**src/rtl/mp_add_seq.sv**
```systemverilog
// mp_add_seq: sequential multi-precision adder.
//   Two NUM_WORDS-word operands arrive as a stream of DATA_WIDTH-bit word
//   pairs, least-significant word first. Each pair is added with the carry
//   of the previous word, and one registered sum word is produced per
//   accepted pair (1-cycle latency, full throughput).
//
// Optional build macro: MP_ADD_SUB_EN
//   Adds the in_sub port. The value on word 0 is latched for the whole
//   operand; when set, the block computes A-B modulo 2^(DATA_WIDTH*NUM_WORDS).
//   In that case the final out_carry=1 means there was no borrow (A>=B).
//
// Ports:
//   clk        clock, rising edge
//   rst_n      synchronous active-low reset
//   in_valid   input word pair valid
//   in_ready   input accepted this cycle (combinational: !out_valid || out_ready)
//   in_a/in_b  operand words
//   in_sub     (MP_ADD_SUB_EN only) subtract select, sampled on word 0
//   out_valid  output word valid
//   out_ready  consumer accepts the output word
//   out_sum    sum word
//   out_last   output is the final word of the operand
//   out_carry  carry-out of this word (final operand carry when out_last=1)

module mp_add_seq #(
  parameter int unsigned DATA_WIDTH = 32,
  parameter int unsigned NUM_WORDS  = 4
) (
  input  logic                  clk,
  input  logic                  rst_n,
  input  logic                  in_valid,
  output logic                  in_ready,
  input  logic [DATA_WIDTH-1:0] in_a,
  input  logic [DATA_WIDTH-1:0] in_b,
`ifdef MP_ADD_SUB_EN
  input  logic                  in_sub,
`endif
  output logic                  out_valid,
  input  logic                  out_ready,
  output logic [DATA_WIDTH-1:0] out_sum,
  output logic                  out_last,
  output logic                  out_carry
);

  localparam int unsigned CW = (NUM_WORDS > 1) ? $clog2(NUM_WORDS) : 1;
  localparam int unsigned SW = DATA_WIDTH + 1;
  localparam logic [CW-1:0] LAST_IDX = CW'(NUM_WORDS - 1);

  typedef enum logic {
    IDLE = 1'b0,
    BUSY = 1'b1
  } state_t;

  state_t                state_q, state_d;
  logic [CW-1:0]         wcnt_q, wcnt_d;
  logic                  carry_q, carry_d;
  logic                  out_valid_d;
  logic [DATA_WIDTH-1:0] out_sum_d;
  logic                  out_last_d;
  logic                  out_carry_d;

  logic                  accept;
  logic                  first_word;
  logic                  last_word;
  logic                  cin;
  logic [DATA_WIDTH-1:0] b_eff;
  logic [SW-1:0]         sum_full;

`ifdef MP_ADD_SUB_EN
  logic                  sub_q, sub_d;
  logic                  sub_cur;
`endif

  // Ready only depends on the output register being free or draining.
  assign in_ready = !out_valid || out_ready;
  assign accept   = in_valid && in_ready;

  // Word adder: IDLE means the next accepted beat is word 0.
  always_comb begin
    first_word = (state_q == IDLE);
    last_word  = (wcnt_q == LAST_IDX);
`ifdef MP_ADD_SUB_EN
    // Word 0 takes in_sub directly; later words use the latched flag.
    sub_cur = first_word ? in_sub : sub_q;
    b_eff   = sub_cur ? ~in_b : in_b;
    cin     = first_word ? sub_cur : carry_q;
`else
    b_eff   = in_b;
    cin     = first_word ? 1'b0 : carry_q;
`endif
    sum_full = SW'(in_a) + SW'(b_eff) + SW'(cin);
  end

  // Next-state and output-register logic.
  always_comb begin
    state_d     = state_q;
    wcnt_d      = wcnt_q;
    carry_d     = carry_q;
    out_valid_d = out_valid;
    out_sum_d   = out_sum;
    out_last_d  = out_last;
    out_carry_d = out_carry;
`ifdef MP_ADD_SUB_EN
    sub_d       = sub_q;
`endif

    case (state_q)
      IDLE: begin
        if (accept) begin
          state_d = last_word ? IDLE : BUSY;
        end
      end
      BUSY: begin
        if (accept && last_word) begin
          state_d = IDLE;
        end
      end
      default: state_d = IDLE;
    endcase

    if (accept) begin
      out_valid_d = 1'b1;
      out_sum_d   = sum_full[DATA_WIDTH-1:0];
      out_carry_d = sum_full[DATA_WIDTH];
      out_last_d  = last_word;
      // Wrapping the counter also clears the carry so operands stay independent.
      if (last_word) begin
        wcnt_d  = '0;
        carry_d = 1'b0;
      end else begin
        wcnt_d  = wcnt_q + CW'(1);
        carry_d = sum_full[DATA_WIDTH];
      end
`ifdef MP_ADD_SUB_EN
      if (first_word) begin
        sub_d = in_sub;
      end
`endif
    end else if (out_ready) begin
      out_valid_d = 1'b0;
    end
  end

  // State and output registers with synchronous reset.
  always_ff @(posedge clk) begin
    if (!rst_n) begin
      state_q   <= IDLE;
      wcnt_q    <= '0;
      carry_q   <= 1'b0;
      out_valid <= 1'b0;
      out_sum   <= '0;
      out_last  <= 1'b0;
      out_carry <= 1'b0;
`ifdef MP_ADD_SUB_EN
      sub_q     <= 1'b0;
`endif
    end else begin
      state_q   <= state_d;
      wcnt_q    <= wcnt_d;
      carry_q   <= carry_d;
      out_valid <= out_valid_d;
      out_sum   <= out_sum_d;
      out_last  <= out_last_d;
      out_carry <= out_carry_d;
`ifdef MP_ADD_SUB_EN
      sub_q     <= sub_d;
`endif
    end
  end

endmodule

```
**config.mk**
```make
export PLATFORM = asap7
export DESIGN_NAME = mp_add_seq
export DESIGN_NICKNAME = d
export VERILOG_FILES = /design/src/rtl/mp_add_seq.sv
export SDC_FILE = /design/constraint.sdc
export NUM_CORES = 1
export LEC_CHECK = 0
export ABC_AREA = 1
export BUFFER_PORTS_ARGS = -buffer_cell BUFx2_ASAP7_75t_R
export CORE_MARGIN = 1
export CORE_UTILIZATION = 60
export CORNER = TC
export CTS_BUF_LIST = BUFx2_ASAP7_75t_R
export DETAILED_ROUTE_END_ITERATION = 7
export GPL_ROUTABILITY_DRIVEN = 0
export PLACE_DENSITY = 0.84
export SYNTH_ARGS = -nofsm -noshare
export SYNTH_HDL_FRONTEND = slang
export SYNTH_SLANG_ARGS = --single-unit
export TNS_END_PERCENT = 50
```
**constraint.sdc**
```tcl
# times in ps, capacitances in fF
create_clock -name clk -period 455 [get_ports clk]
set_input_delay 45.5 -clock clk [delete_from_list [all_inputs] [get_ports clk]]
set_output_delay 45.5 -clock clk [all_outputs]
set_load 5 [all_outputs]
```
Yosys cells after proc, flatten, opt, wreduce, memory -nomap -nowiden
Cells that the tools add are included.

cells by class
  muxes and demuxes = 9
  equal/unequal tests = 1
  $add $sub $neg = 3
  reduce and logical (&&, ||, !) cells = 5
  bitwise operators = 1

operators with widths
  kind                                                           number
  32-bit by 32-bit adder with 33-bit output                      1
  33-bit by 1-bit adder with 33-bit output                       1
  1-bit 2-to-1 mux                                               7
  2-bit by 1-bit adder with 2-bit output, second input constant  1
  2-bit == test, second input constant                           1
  1-bit logical AND                                              2
  2-bit 2-to-1 mux                                               1
  1-bit case mux with 2 select lines                             1
  2-bit nonzero test                                             1
  1-bit zero test                                                1
  1-bit logical OR                                               1
  1-bit inverter                                                 1

word-level totals
  input bits = 68
  register bits = 39
  word-level logic and storage cells = 26

Logic depth before layout (Yosys ltp)
Gate-level depths: netlist of the first run.

  depth after elaboration = 6
  mapped depth = 13
  depth with buffers taken out = 13

Worst setup path before layout of the first run
Ideal clock, no wire load.

  path kind = reg2reg
  start point = reg state_q
  end point = reg out_sum[18]
  data required time = 434.4 ps
  arrival = 306.1 ps
  cell stages (with the launch flop) = 14
  path slack = 128.4 ps
  period minus slack after synthesis = 326.6 ps
  path through = DFFHQNx1 -> NOR2x1 -> FAx1 -> INVx2 -> FAx1 -> INVx1 -> NAND3x1 -> INVx1 -> OAI21x1 -> AOI21x1 -> INVx1 -> NAND2x1 -> OR2x2 -> AOI21x1

on the way
  word-level cells in the longest chain between the ends = 2

ends and longest elaborated chain
  what                                      RTL line  RTL
  start: declaration                        54        state_t state_q, state_d;
  start signal: assignment                  158       state_q <= state_d;
  1-bit 2-to-1 mux                          89        cin = first_word ? 1'b0 : carry_q;
  33-bit by 1-bit adder with 33-bit output  91        sum_full = SW'(in_a) + SW'(b_eff) + SW'(cin);
  end signal: assignment                    162       out_sum <= out_sum_d;
  end: declaration                          40        output logic [DATA_WIDTH-1:0] out_sum,

No other way between the ends.
A chain may end at the register's enable or synchronous reset.

Worst setup path after layout of the first run
  start point = reg state_q
  end point = reg out_sum[16]

Same word-level chain as after synthesis.

==> results of run 1 <==
## synth_stat cells (all sizes together), types with 2 or more instances
library cell  number  area, sq um
XOR2              33         5.31
INV               90         3.99
NOR2              53         4.75
AND3               6        0.525
OAI21             40         4.67
BUF               11        0.802
FA                 2        0.408
NAND3              3        0.481
AND2              27         2.36
NAND2             69         6.15
XNOR2             15         2.42
OA21              35         3.57
DFFHQN            39         11.4
AOI21             81         9.45
OR2               13         1.14
AO21              38         3.32
## power groups by stage
stage | Combinational, uW | Sequential (uW) | Clock [uW]
after detailed placement | 198 | 123 | 0
after global routing | 208 | 119 | 48.7
after global placement | 196 | 122 | 0
after floorplan | 159 | 122 | 0
final | 198 | 118 | 45.4
after CTS | 199 | 118 | 46.0
## final cells by class
| cell class | count | share of cell area (%) |
|---|---|---|
| multi-input cells | 419 | 63.7 |
| clock inverters | 2 | 0.165 |
| inverters | 90 | 5.66 |
| well taps | 74 | 3.05 |
| flip-flops and latches | 39 | 16.1 |
| repair buffers | 104 | 10.8 |
| clock buffers | 5 | 0.515 |
## state kept, by name (all words and copies together), names as in the netlist
register   cells
carry_q        1
out_carry      1
out_last       1
out_sum       32
out_valid      1
state_q        1
wcnt_q         2
## layer usage
metal	part of all wire [%]	up-vias	wire length (microns)	global-route usage, %
M5	4.3	0	51	3.41
M4	8.7	50	102	2.35
M1	-	1977	-	-
M2	40	2477	468	24.4
M7	0	-	0	0
M6	0	0	0	0
M3	47	211	556	19.8
## per-stage QoR
| stage | setup slack, ps | power (uW) | util, % | cells |
|---|---|---|---|---|
| finish | 102 | 362 | 70.6 | 733 |
| floorplan | 128 | 281 | - | 559 |
| detailed placement | 106 | 321 | 70.1 | 726 |
| global route | 87.3 | 375 | 70.6 | 733 |
| CTS | 103 | 363 | 70.6 | 733 |
| global placement | 114 | 318 | 70.1 | 726 |
## logic make-up after synthesis
group                    Yosys count
AO/OA/AOI/OAI                    196
XOR/XNOR                          48
adder cells (fa/ha/maj)            2
buffers and inverters            101
flip-flops                        39
AND/OR/NAND/NOR                  173
## worst reg2reg max path: stages (launching register included)
cell and delay (ps):
DFFHQNx1 66, NOR2x1 18, FAx1 29, INVx2 21
FAx1 36, INVx1 23, AO21x1 36, AO21x1 36
AO21x1 32, XOR2x2 30, AOI21x1 12
## path summary, 6_finish.rpt
check                           from                        to  slack [ps]  cells after the start
max               state_q$_SDFF_PN0_  out_sum[16]$_SDFFE_PN0P_         102                     10
min reg2reg  out_sum[1]$_SDFFE_PN0P_   out_sum[1]$_SDFFE_PN0P_          52                      1
max reg2reg       state_q$_SDFF_PN0_  out_sum[16]$_SDFFE_PN0P_         102                     10
min                         in_valid    out_valid$_SDFFE_PN0P_          13                      2
==> results_dict.tcl, run 1 <==
set metrics [dict create \
    outcome "finished, final reports clean" \
    p_comb_share_pct 54.8 \
    coreArea_sq_um 100 \
    ctsHoldBuffers 0 \
    layout_commonest_cell "BUFx2" \
    drt-initial-drc-count 46 \
    antenna_left 0 \
    p_int_uw 208 \
    grt_max_degree 37 \
    ctsRootBufferMaster "BUFx2" \
    critPathMaxStageDelay_ps 66 \
    grt_pass1_wl_microns 2020 \
    multi_input_area_sq_um 45.1 \
    numCtsBuffers 5 \
    skew_ps 4.84 \
    drv_cap 0 \
    startpoint_type "register" \
    critPathSlowestCell "DFFHQNx1" \
    crit_type "register to register" \
    die-width_microns 12.1 \
    cp-end-kind "register" \
    io_pins 104 \
    grtUsageTotal_pct 10.2 \
    fin_nets 729 \
    cp_common_cell "AO21x1" \
    critPathBufInv 2 \
    p_switching_uw 154 \
    synthAdderAreaFrac_pct 0.666 \
    yosysSeqAreaShare_pct 18.5 \
    rows 37 \
    fp.dieArea_sq_um 147 \
    worstPathArrival_ps 392 \
    wl_microns 1180 \
    final_area_sq_um 70.8 \
    viasPerCell 6.43 \
    setup-violations-final 0 \
    post-route-period-util_pct 77.6 \
    grt_pass1_vias 4675 \
    hold_ws_ps 13.2 \
    relSlewSlack_pct 55.3 \
    synth_comb_area_leader "compound AO/OA/AOI/OAI gates" \
    tns_ps 0 \
    ys.flop_type "DFFHQNx1" \
    crit_required_ps 494 \
    cellLeakagePower_uw 0.0533 \
    yosysWarnings 1 \
    clock_latency_ps 54 \
    synth_compound_area_share_pct 34.8 \
    netlist_area_sq_um 61.3 \
    synth_cell_type_count 25 \
    initial_core_util_pct 61.1 \
    placed_cell_area_sq_um 70.3 \
    fillCellCount 593 \
    syn-num-nets 629 \
    postCtsSetupBuffers 0 \
    postSynthCellCount 559 \
    rsz0062_at_grt "no" \
    area_growth_pct 15.5 \
    synthArstFlopShare_pct 0 \
    num_antenna_cells 0 \
    p_seq_share_pct 32.7 \
    ys_ff_latch 39 \
    io_buffers 103 \
    cts.clk_slew.worst_paths_ps 35 \
    period_minus_slack_ps 353 \
    htreeDepth 2 \
    swShare_pct 42.6 \
    cts-resized-gates 0 \
    p_per_area_mw_per_mm2 5110 \
    pwr-share-clk_pct 12.5 \
    regArea_sq_um 11.4 \
    routedWlPerCell_microns 1.61 \
    synthSimpleGateAreaFrac_pct 25.6 \
    drc 0 \
    crit_fanout 3 \
    grt.overflow.total 0 \
    cts_tree "built" \
    final_cell_mix "BUFx2 (108), INVx1 (85), AOI21x1 (81)" \
    die_height_microns 12.1 \
    hpwlAfterDp_microns 1060 \
    firstDrtPassIters 4 \
    clockBufferDepth 2 \
    tightest_slew_ps 143 \
    cp_top_family "compound AO/OA/AOI/OAI gates" \
    num_vias 4715 \
    hold_viol_final 0 \
    worstHoldPathType "input pin to register" \
    peakVddDrop_uv 3180 \
    clock_sinks 39 \
    drive_above_1_share_pct 36.7 \
    slew_violations 0 \
    path_cells "NOR2x1, FAx1, INVx2, FAx1, INVx1, AO21x1, AO21x1, AO21x1, XOR2x2, AOI21x1" \
    syn_avg_cell_area_sq_um 0.110 \
    timing.fmax_ghz 2.83 \
    synth_xor_area_share_pct 12.6 \
]
Power figures use the tool's default switching activity.
==> inputs of run 2 (changes only) <==
- ABC_AREA: 1 -> 0
- CORE_UTILIZATION: 60 -> 57
- PLACE_DENSITY: 0.84 -> 0.82
- clock period: 455 -> 340 ps (I/O delays scaled with it)
==> results_dict.tcl, run 2 <==
set metrics [dict create \
    outcome "finished with violations" \
    violations "negative setup slack" \
    yosysSeqAreaShare_pct 20.6 \
    startpoint_type "register" \
    hpwlAfterDp_microns 959 \
    rows 36 \
    num_vias 4369 \
    synth_top_area_share_pct 20.6 \
    final_cell_mix "BUFx2 (109), AND2x2 (69), AO21x1 (53)" \
    drive_above_1_share_pct 60.6 \
    worstPathArrival_ps 426 \
    postSynthCellCount 458 \
    ys.flop_type "DFFHQNx1" \
    clock_sinks 39 \
    pre_cts_ws_ps -41.5 \
    ctsRootBufferMaster "BUFx2" \
    regMostFlops "out_sum" \
    viasPerCell 6.82 \
    rsz0062_at_grt "yes" \
    slew_violations 0 \
    synth_compound_area_share_pct 27.7 \
    multi_input_area_sq_um 40.8 \
    antenna_left 0 \
    hold_start "out_ready" \
    cellLeakagePower_uw 0.0538 \
    htreeDepth 2 \
    synth_most_common_cell "AND2x2" \
    grt_pass1_wl_microns 1860 \
    cp_top_family "adder cells" \
    critPathMaxStageDelay_ps 64 \
    fin_ws_ps -41.4 \
    grt.overflow.total 0 \
    drv_cap 0 \
    whs_path_depth 3 \
    grtUsagem3_pct 21.2 \
    largest_reg_flops 32 \
    layout_commonest_cell "BUFx2" \
    m2_usage_pct 21.1 \
    synth_xor_area_share_pct 17.0 \
    num_antenna_cells 0 \
    critPathSlowestCell "DFFHQNx1" \
    initial_core_util_pct 58.1 \
    grt_pass1_vias 4489 \
    hold_ws_ps 7.42 \
    skew_ps 5.44 \
    grt_max_degree 39 \
    period_minus_slack_ps 381 \
    crit_required_ps 384 \
    largestRegisters "out_sum x32, wcnt_q x2" \
    synthArstFlopShare_pct 0 \
    synth_comb_area_leader "compound AO/OA/AOI/OAI gates" \
    timing.fmax_ghz 2.62 \
    coreArea_sq_um 95.0 \
    syn_avg_cell_area_sq_um 0.121 \
    routedWlPerCell_microns 1.75 \
    synthAdderAreaFrac_pct 8.10 \
    grtUsagem4_pct 3.17 \
    fin_nets 638 \
    drt-initial-drc-count 91 \
    p_per_area_mw_per_mm2 7380 \
    clock_latency_ps 56 \
    r2r-start "carry_q$_SDFFE_PN0P_" \
    die_height_microns 11.8 \
    tightest_slew_ps 129 \
    firstDrtPassIters 3 \
    cp-end-kind "register" \
    netlist_area_sq_um 55.2 \
    worstHoldEndpoint "out_valid$_SDFFE_PN0P_" \
    r2r-end "out_sum[22]$_SDFFE_PN0P_" \
    setup-violations-final 20 \
    tns_ps -395 \
    synth.area.top_cells "DFFHQNx1 (21%), AND2x2 (11%), XOR2x2 (11%), AO21x1 (8.4%), MAJx2 (7.4%)" \
    critPathBufInv 2 \
    io_pins 104 \
    peakVddDrop_uv 2460 \
    drc 0 \
    fp.dieArea_sq_um 140 \
    numCtsBuffers 5 \
    synthSimpleGateAreaFrac_pct 20.9 \
    crit_type "register to register" \
    relSlewSlack_pct 59.6 \
    wl_microns 1120 \
    path_cells "NOR2x1, FAx1, INVx1, FAx1, INVx1, MAJx2, MAJx2, AO221x1, AO21x1, AND2x2, XOR2x2, OA21x2" \
    clockBufferDepth 2 \
    synth_top_cell_by_area "DFFHQNx1" \
    netlist_top_cells_count "AND2x2 (69), AO21x1 (53), INVx1 (48)" \
    ff2ff_setup_slack_ps -41 \
    die-width_microns 11.8 \
    p_total_uw 486 \
    yosysWarnings 1 \
    grt_busiest_layer "M3" \
    area_growth_pct 19.1 \
    worstHoldPathType "input pin to register" \
    cts.clk_slew.worst_paths_ps 39 \
    fillCellCount 544 \
    cts_tree "built" \
    synth_cell_type_count 35 \
    rr_worst_depth 12 \
    io_buffers 103 \
    syn-num-nets 528 \
    grtUsageTotal_pct 10.0 \
    post-route-period-util_pct 112 \
    ys_ff_latch 39 \
    regArea_sq_um 11.4 \
    hold_viol_final 0 \
    crit_fanout 3 \
]
[run 2: cell count changes after synthesis, sizes merged, moves of 24 or more]
cell and change:
AOI21 -69, NAND2 -52, NOR2 -50, AND2 +42
INV -42, OAI21 -33, MAJ +31, OA211 +24
[run 2: worst max path at each step]
stage                         start                        to  depth (start not counted)
2_1_floorplan  carry_q$_SDFFE_PN0P_  out_sum[22]$_SDFFE_PN0P_                         12
3_3_place_gp     state_q$_SDFF_PN0_  out_sum[22]$_SDFFE_PN0P_                         12
3_5_place_dp     state_q$_SDFF_PN0_  out_sum[22]$_SDFFE_PN0P_                         12
4_1_cts        carry_q$_SDFFE_PN0P_  out_sum[22]$_SDFFE_PN0P_                         12
5_1_grt        carry_q$_SDFFE_PN0P_  out_sum[22]$_SDFFE_PN0P_                         12
6_report       carry_q$_SDFFE_PN0P_  out_sum[22]$_SDFFE_PN0P_                         12
[run 2: routing by layer]
metal	routed length, microns	vias to the layer above
M4	116	66
M6	0	0
M1	-	1774
M5	63	0
M7	0	-
M3	552	224
M2	388	2305
[run 2: area by class of cell]
type / instances / area share (%)
inverter: 48 / 3.19
tap: 72 / 3.19
multi-input combinational: 357 / 61.9
clock buffer: 6 / 0.665
clock inverter: 2 / 0.222
sequential: 39 / 17.3
timing repair buffer: 117 / 13.5
[run 2: what timing repair did]
item / in CTS / in global routing
gates resized for setup: 3 / 2
pin swaps: 18 / 8
hold buffers: 0 / 0
setup endpoints to repair: 21 / 25
setup buffers: 2 / 1
[run 2: worst reg2reg max path, stage by stage, from the launching register on]
cell      delay, ps
DFFHQNx1         64
NOR2x1           19
FAx1             23
INVx1            20
FAx1             30
INVx1            14
MAJx2            28
MAJx2            30
AO221x1          36
AO21x1           29
AND2x2           25
XOR2x2           32
OA21x2           20
[run 2: stage by stage]
stage / utilization, % / area (sq um) / cells
6_report: 69.3 / 65.8 / 641
5_1_grt: 69.3 / 65.8 / 641
4_1_cts: 69.3 / 65.8 / 641
3_5_place_dp: 68.3 / 64.9 / 631
3_3_place_gp: 68.3 / 64.9 / 631
2_1_floorplan: - / 55.2 / 458
[run 2: cell families after synthesis]
kind of cell	count (synthesis)
compound gates	138
fa+ha+maj	33
flops	39
xor+xnor	58
simple gates	128
buf+inv	62
[run 2: power breakdown]
part / internal (uW) / leakage (uW) / switching [uW]
Clock: 20.3 / 0.000563 / 47.4
Sequential: 153 / 0.00883 / 4.96
Combinational: 135 / 0.0444 / 125
Total: 308 / 0.0538 / 178
==> inputs of run 3 (changes only) <==
--- a/config.mk
+++ b/config.mk
@@ -16,2 +16,3 @@
 export PLACE_DENSITY = 0.82
+export SETUP_SLACK_MARGIN = 40.0
 export SYNTH_ARGS = -nofsm -noshare
==> constraint.sdc (replaced) <==
# times in ps, capacitances in fF
create_clock -name clk -period 340 [get_ports clk]
set_input_delay 68 -clock clk [delete_from_list [all_inputs] [get_ports clk]]
set_output_delay 68 -clock clk [all_outputs]
set_load 5 [all_outputs]
==> results_dict.tcl, run 3 (synthesis results as in run 2) <==
set metrics [dict create \
    grt_pass1_vias 4325 \
    largest_reg_flops 32 \
    path_depth 12 \
    timing.fmax_ghz 2.64 \
    antenna_left 0 \
    rr_worst_depth 12 \
    drc 0 \
    layout_commonest_cell "BUFx2" \
    largestRegisters "out_sum x32, wcnt_q x2" \
    num_antenna_cells 0 \
    die-width_microns 11.8 \
    cp_top_family "adder cells" \
    cp-end-kind "register" \
    die_height_microns 11.8 \
    coreArea_sq_um 95.0 \
    postLayoutCoreUtil_pct 70.3 \
    highest_layer "M5" \
    final_cell_mix "BUFx2 (109), AND2x2 (69), AO21x1 (53)" \
    fin_nets 652 \
    drive_above_1_share_pct 61.6 \
    dp.cells 647 \
    m2Wirelength_microns 388 \
    tns_ps -324 \
    wl_m4_microns 111 \
    crit_type "register to register" \
    grt_max_degree 25 \
    fp.dieArea_sq_um 140 \
    p_total_uw 485 \
    initial_core_util_pct 58.1 \
    p_int_uw 310 \
    htreeDepth 2 \
    drt-initial-drc-count 35 \
    pwr-share-clk_pct 13.2 \
    hpwlAfterDp_microns 974 \
    cts.clk_slew.worst_paths_ps 35 \
    post-route-period-util_pct 112 \
    drv_cap 0 \
    clock_sinks 39 \
    critPathSlowestCell "DFFHQNx1" \
    crit_required_ps 384 \
    area_growth_pct 21.0 \
    path_cells "NOR2x1, FAx1, INVx1, FAx1, INVx1, MAJx2, MAJx2, AO221x1, AO21x1, AND2x2, XOR2x2, OA21x2" \
    ctsHoldBuffers 0 \
    grt.overflow.total 0 \
    io_pins 104 \
    regArea_sq_um 11.4 \
    cellLeakagePower_uw 0.0550 \
    fin_ws_ps -39.4 \
    startpoint_type "register" \
    hold_viol_final 0 \
    slew_violations 0 \
    regMostFlops "out_sum" \
    rsz0062_at_grt "yes" \
    relSlewSlack_pct 67.2 \
    p_comb_share_pct 54.3 \
    clockBufferDepth 2 \
    p_switching_uw 175 \
    peakVddDrop_uv 2720 \
    route.m3.wl_microns 556 \
    viasPerCell 6.66 \
    rows 36 \
    cts_tree "built" \
    ctsRootBufferMaster "BUFx2" \
    worstPathArrival_ps 423 \
    fillCellCount 555 \
    critPathMaxStageDelay_ps 62 \
    period_minus_slack_ps 379 \
    multi_input_area_sq_um 40.8 \
    crit_fanout 3 \
    clock_latency_ps 53 \
    whs_path_depth 3 \
    routedWlPerCell_microns 1.70 \
    outcome "finished with violations" \
    ff2ff_setup_slack_ps -39 \
    p_seq_share_pct 32.5 \
    grtUsageTotal_pct 9.90 \
    critPathBufInv 2 \
    setup-violations-final 17 \
    worstHoldPathType "input pin to register" \
    wl_microns 1110 \
    violations "negative setup slack" \
    tightest_slew_ps 105 \
    skew_ps 4.10 \
    p_per_area_mw_per_mm2 7260 \
    swShare_pct 36.1 \
    num_vias 4362 \
    io_buffers 103 \
    postCtsSetupBuffers 0 \
    grt_pass1_wl_microns 1840 \
    firstDrtPassIters 4 \
    final_cells 655 \
    numCtsBuffers 5 \
]
## run 3: cell types whose count changed in the layout (fill, tap and decap cells not counted), sizes merged
cell  delta
BUF     +14
## run 3: routing by layer
metal,global-route usage (%),vias up
M6,0,0
M3,21.2,218
M7,0,-
M2,21.0,2272
M1,-,1802
M5,2.65,0
M4,3.17,70
## run 3: power by group through the flow
stage | Sequential [uW] | Clock [uW] | Combinational, uW
after floorplan | 163 | 0 | 202
after global placement | 164 | 0 | 261
after detailed placement | 164 | 0 | 263
after CTS | 158 | 63.6 | 264
after global routing | 158 | 67.2 | 275
final | 158 | 63.9 | 264
## run 3: worst min-delay path, cell delays in order
cell	delay, ps
BUFx2	21
INVx1	12
AOI21x1	10
## run 3: area by class of cell
| type | instances | area share (%) |
|---|---|---|
| timing repair buffer | 131 | 14.9 |
| inverter | 48 | 3.14 |
| tap | 72 | 3.14 |
| clock inverter | 2 | 0.175 |
| clock buffer | 6 | 0.654 |
| sequential | 39 | 17.0 |
| multi-input combinational | 357 | 61.0 |
## run 3: path summary, 6_finish.rpt
path | end | from
setup / recovery | out_sum[22]$_SDFFE_PN0P_ | carry_q$_SDFFE_PN0P_
hold reg to reg | wcnt_q[1]$_SDFFE_PN0P_ | wcnt_q[1]$_SDFFE_PN0P_
hold / removal | out_valid$_SDFFE_PN0P_ | in_valid
setup reg to reg | out_sum[22]$_SDFFE_PN0P_ | carry_q$_SDFFE_PN0P_
## run 3: timing repair
| item | 4_1_cts | 5_1_grt |
|---|---|---|
| endpoints found under the hold margin | 0 | 0 |
| gates resized for setup | 0 | 1 |
| endpoints found under the setup margin | 29 | 29 |
| pin swaps | 22 | 6 |
## run 3: metrics by stage
stage | setup slack, ps | area (sq um) | hold WS, ps
finish | -39.4 | 66.8 | 41.5
detailed placement | -56.4 | 66.3 | 65.7
CTS | -40.6 | 66.8 | 41.5
global route | -54.3 | 66.8 | 39.4
floorplan | -39.9 | 55.2 | 63.7
global placement | -51.3 | 66.3 | 65.0
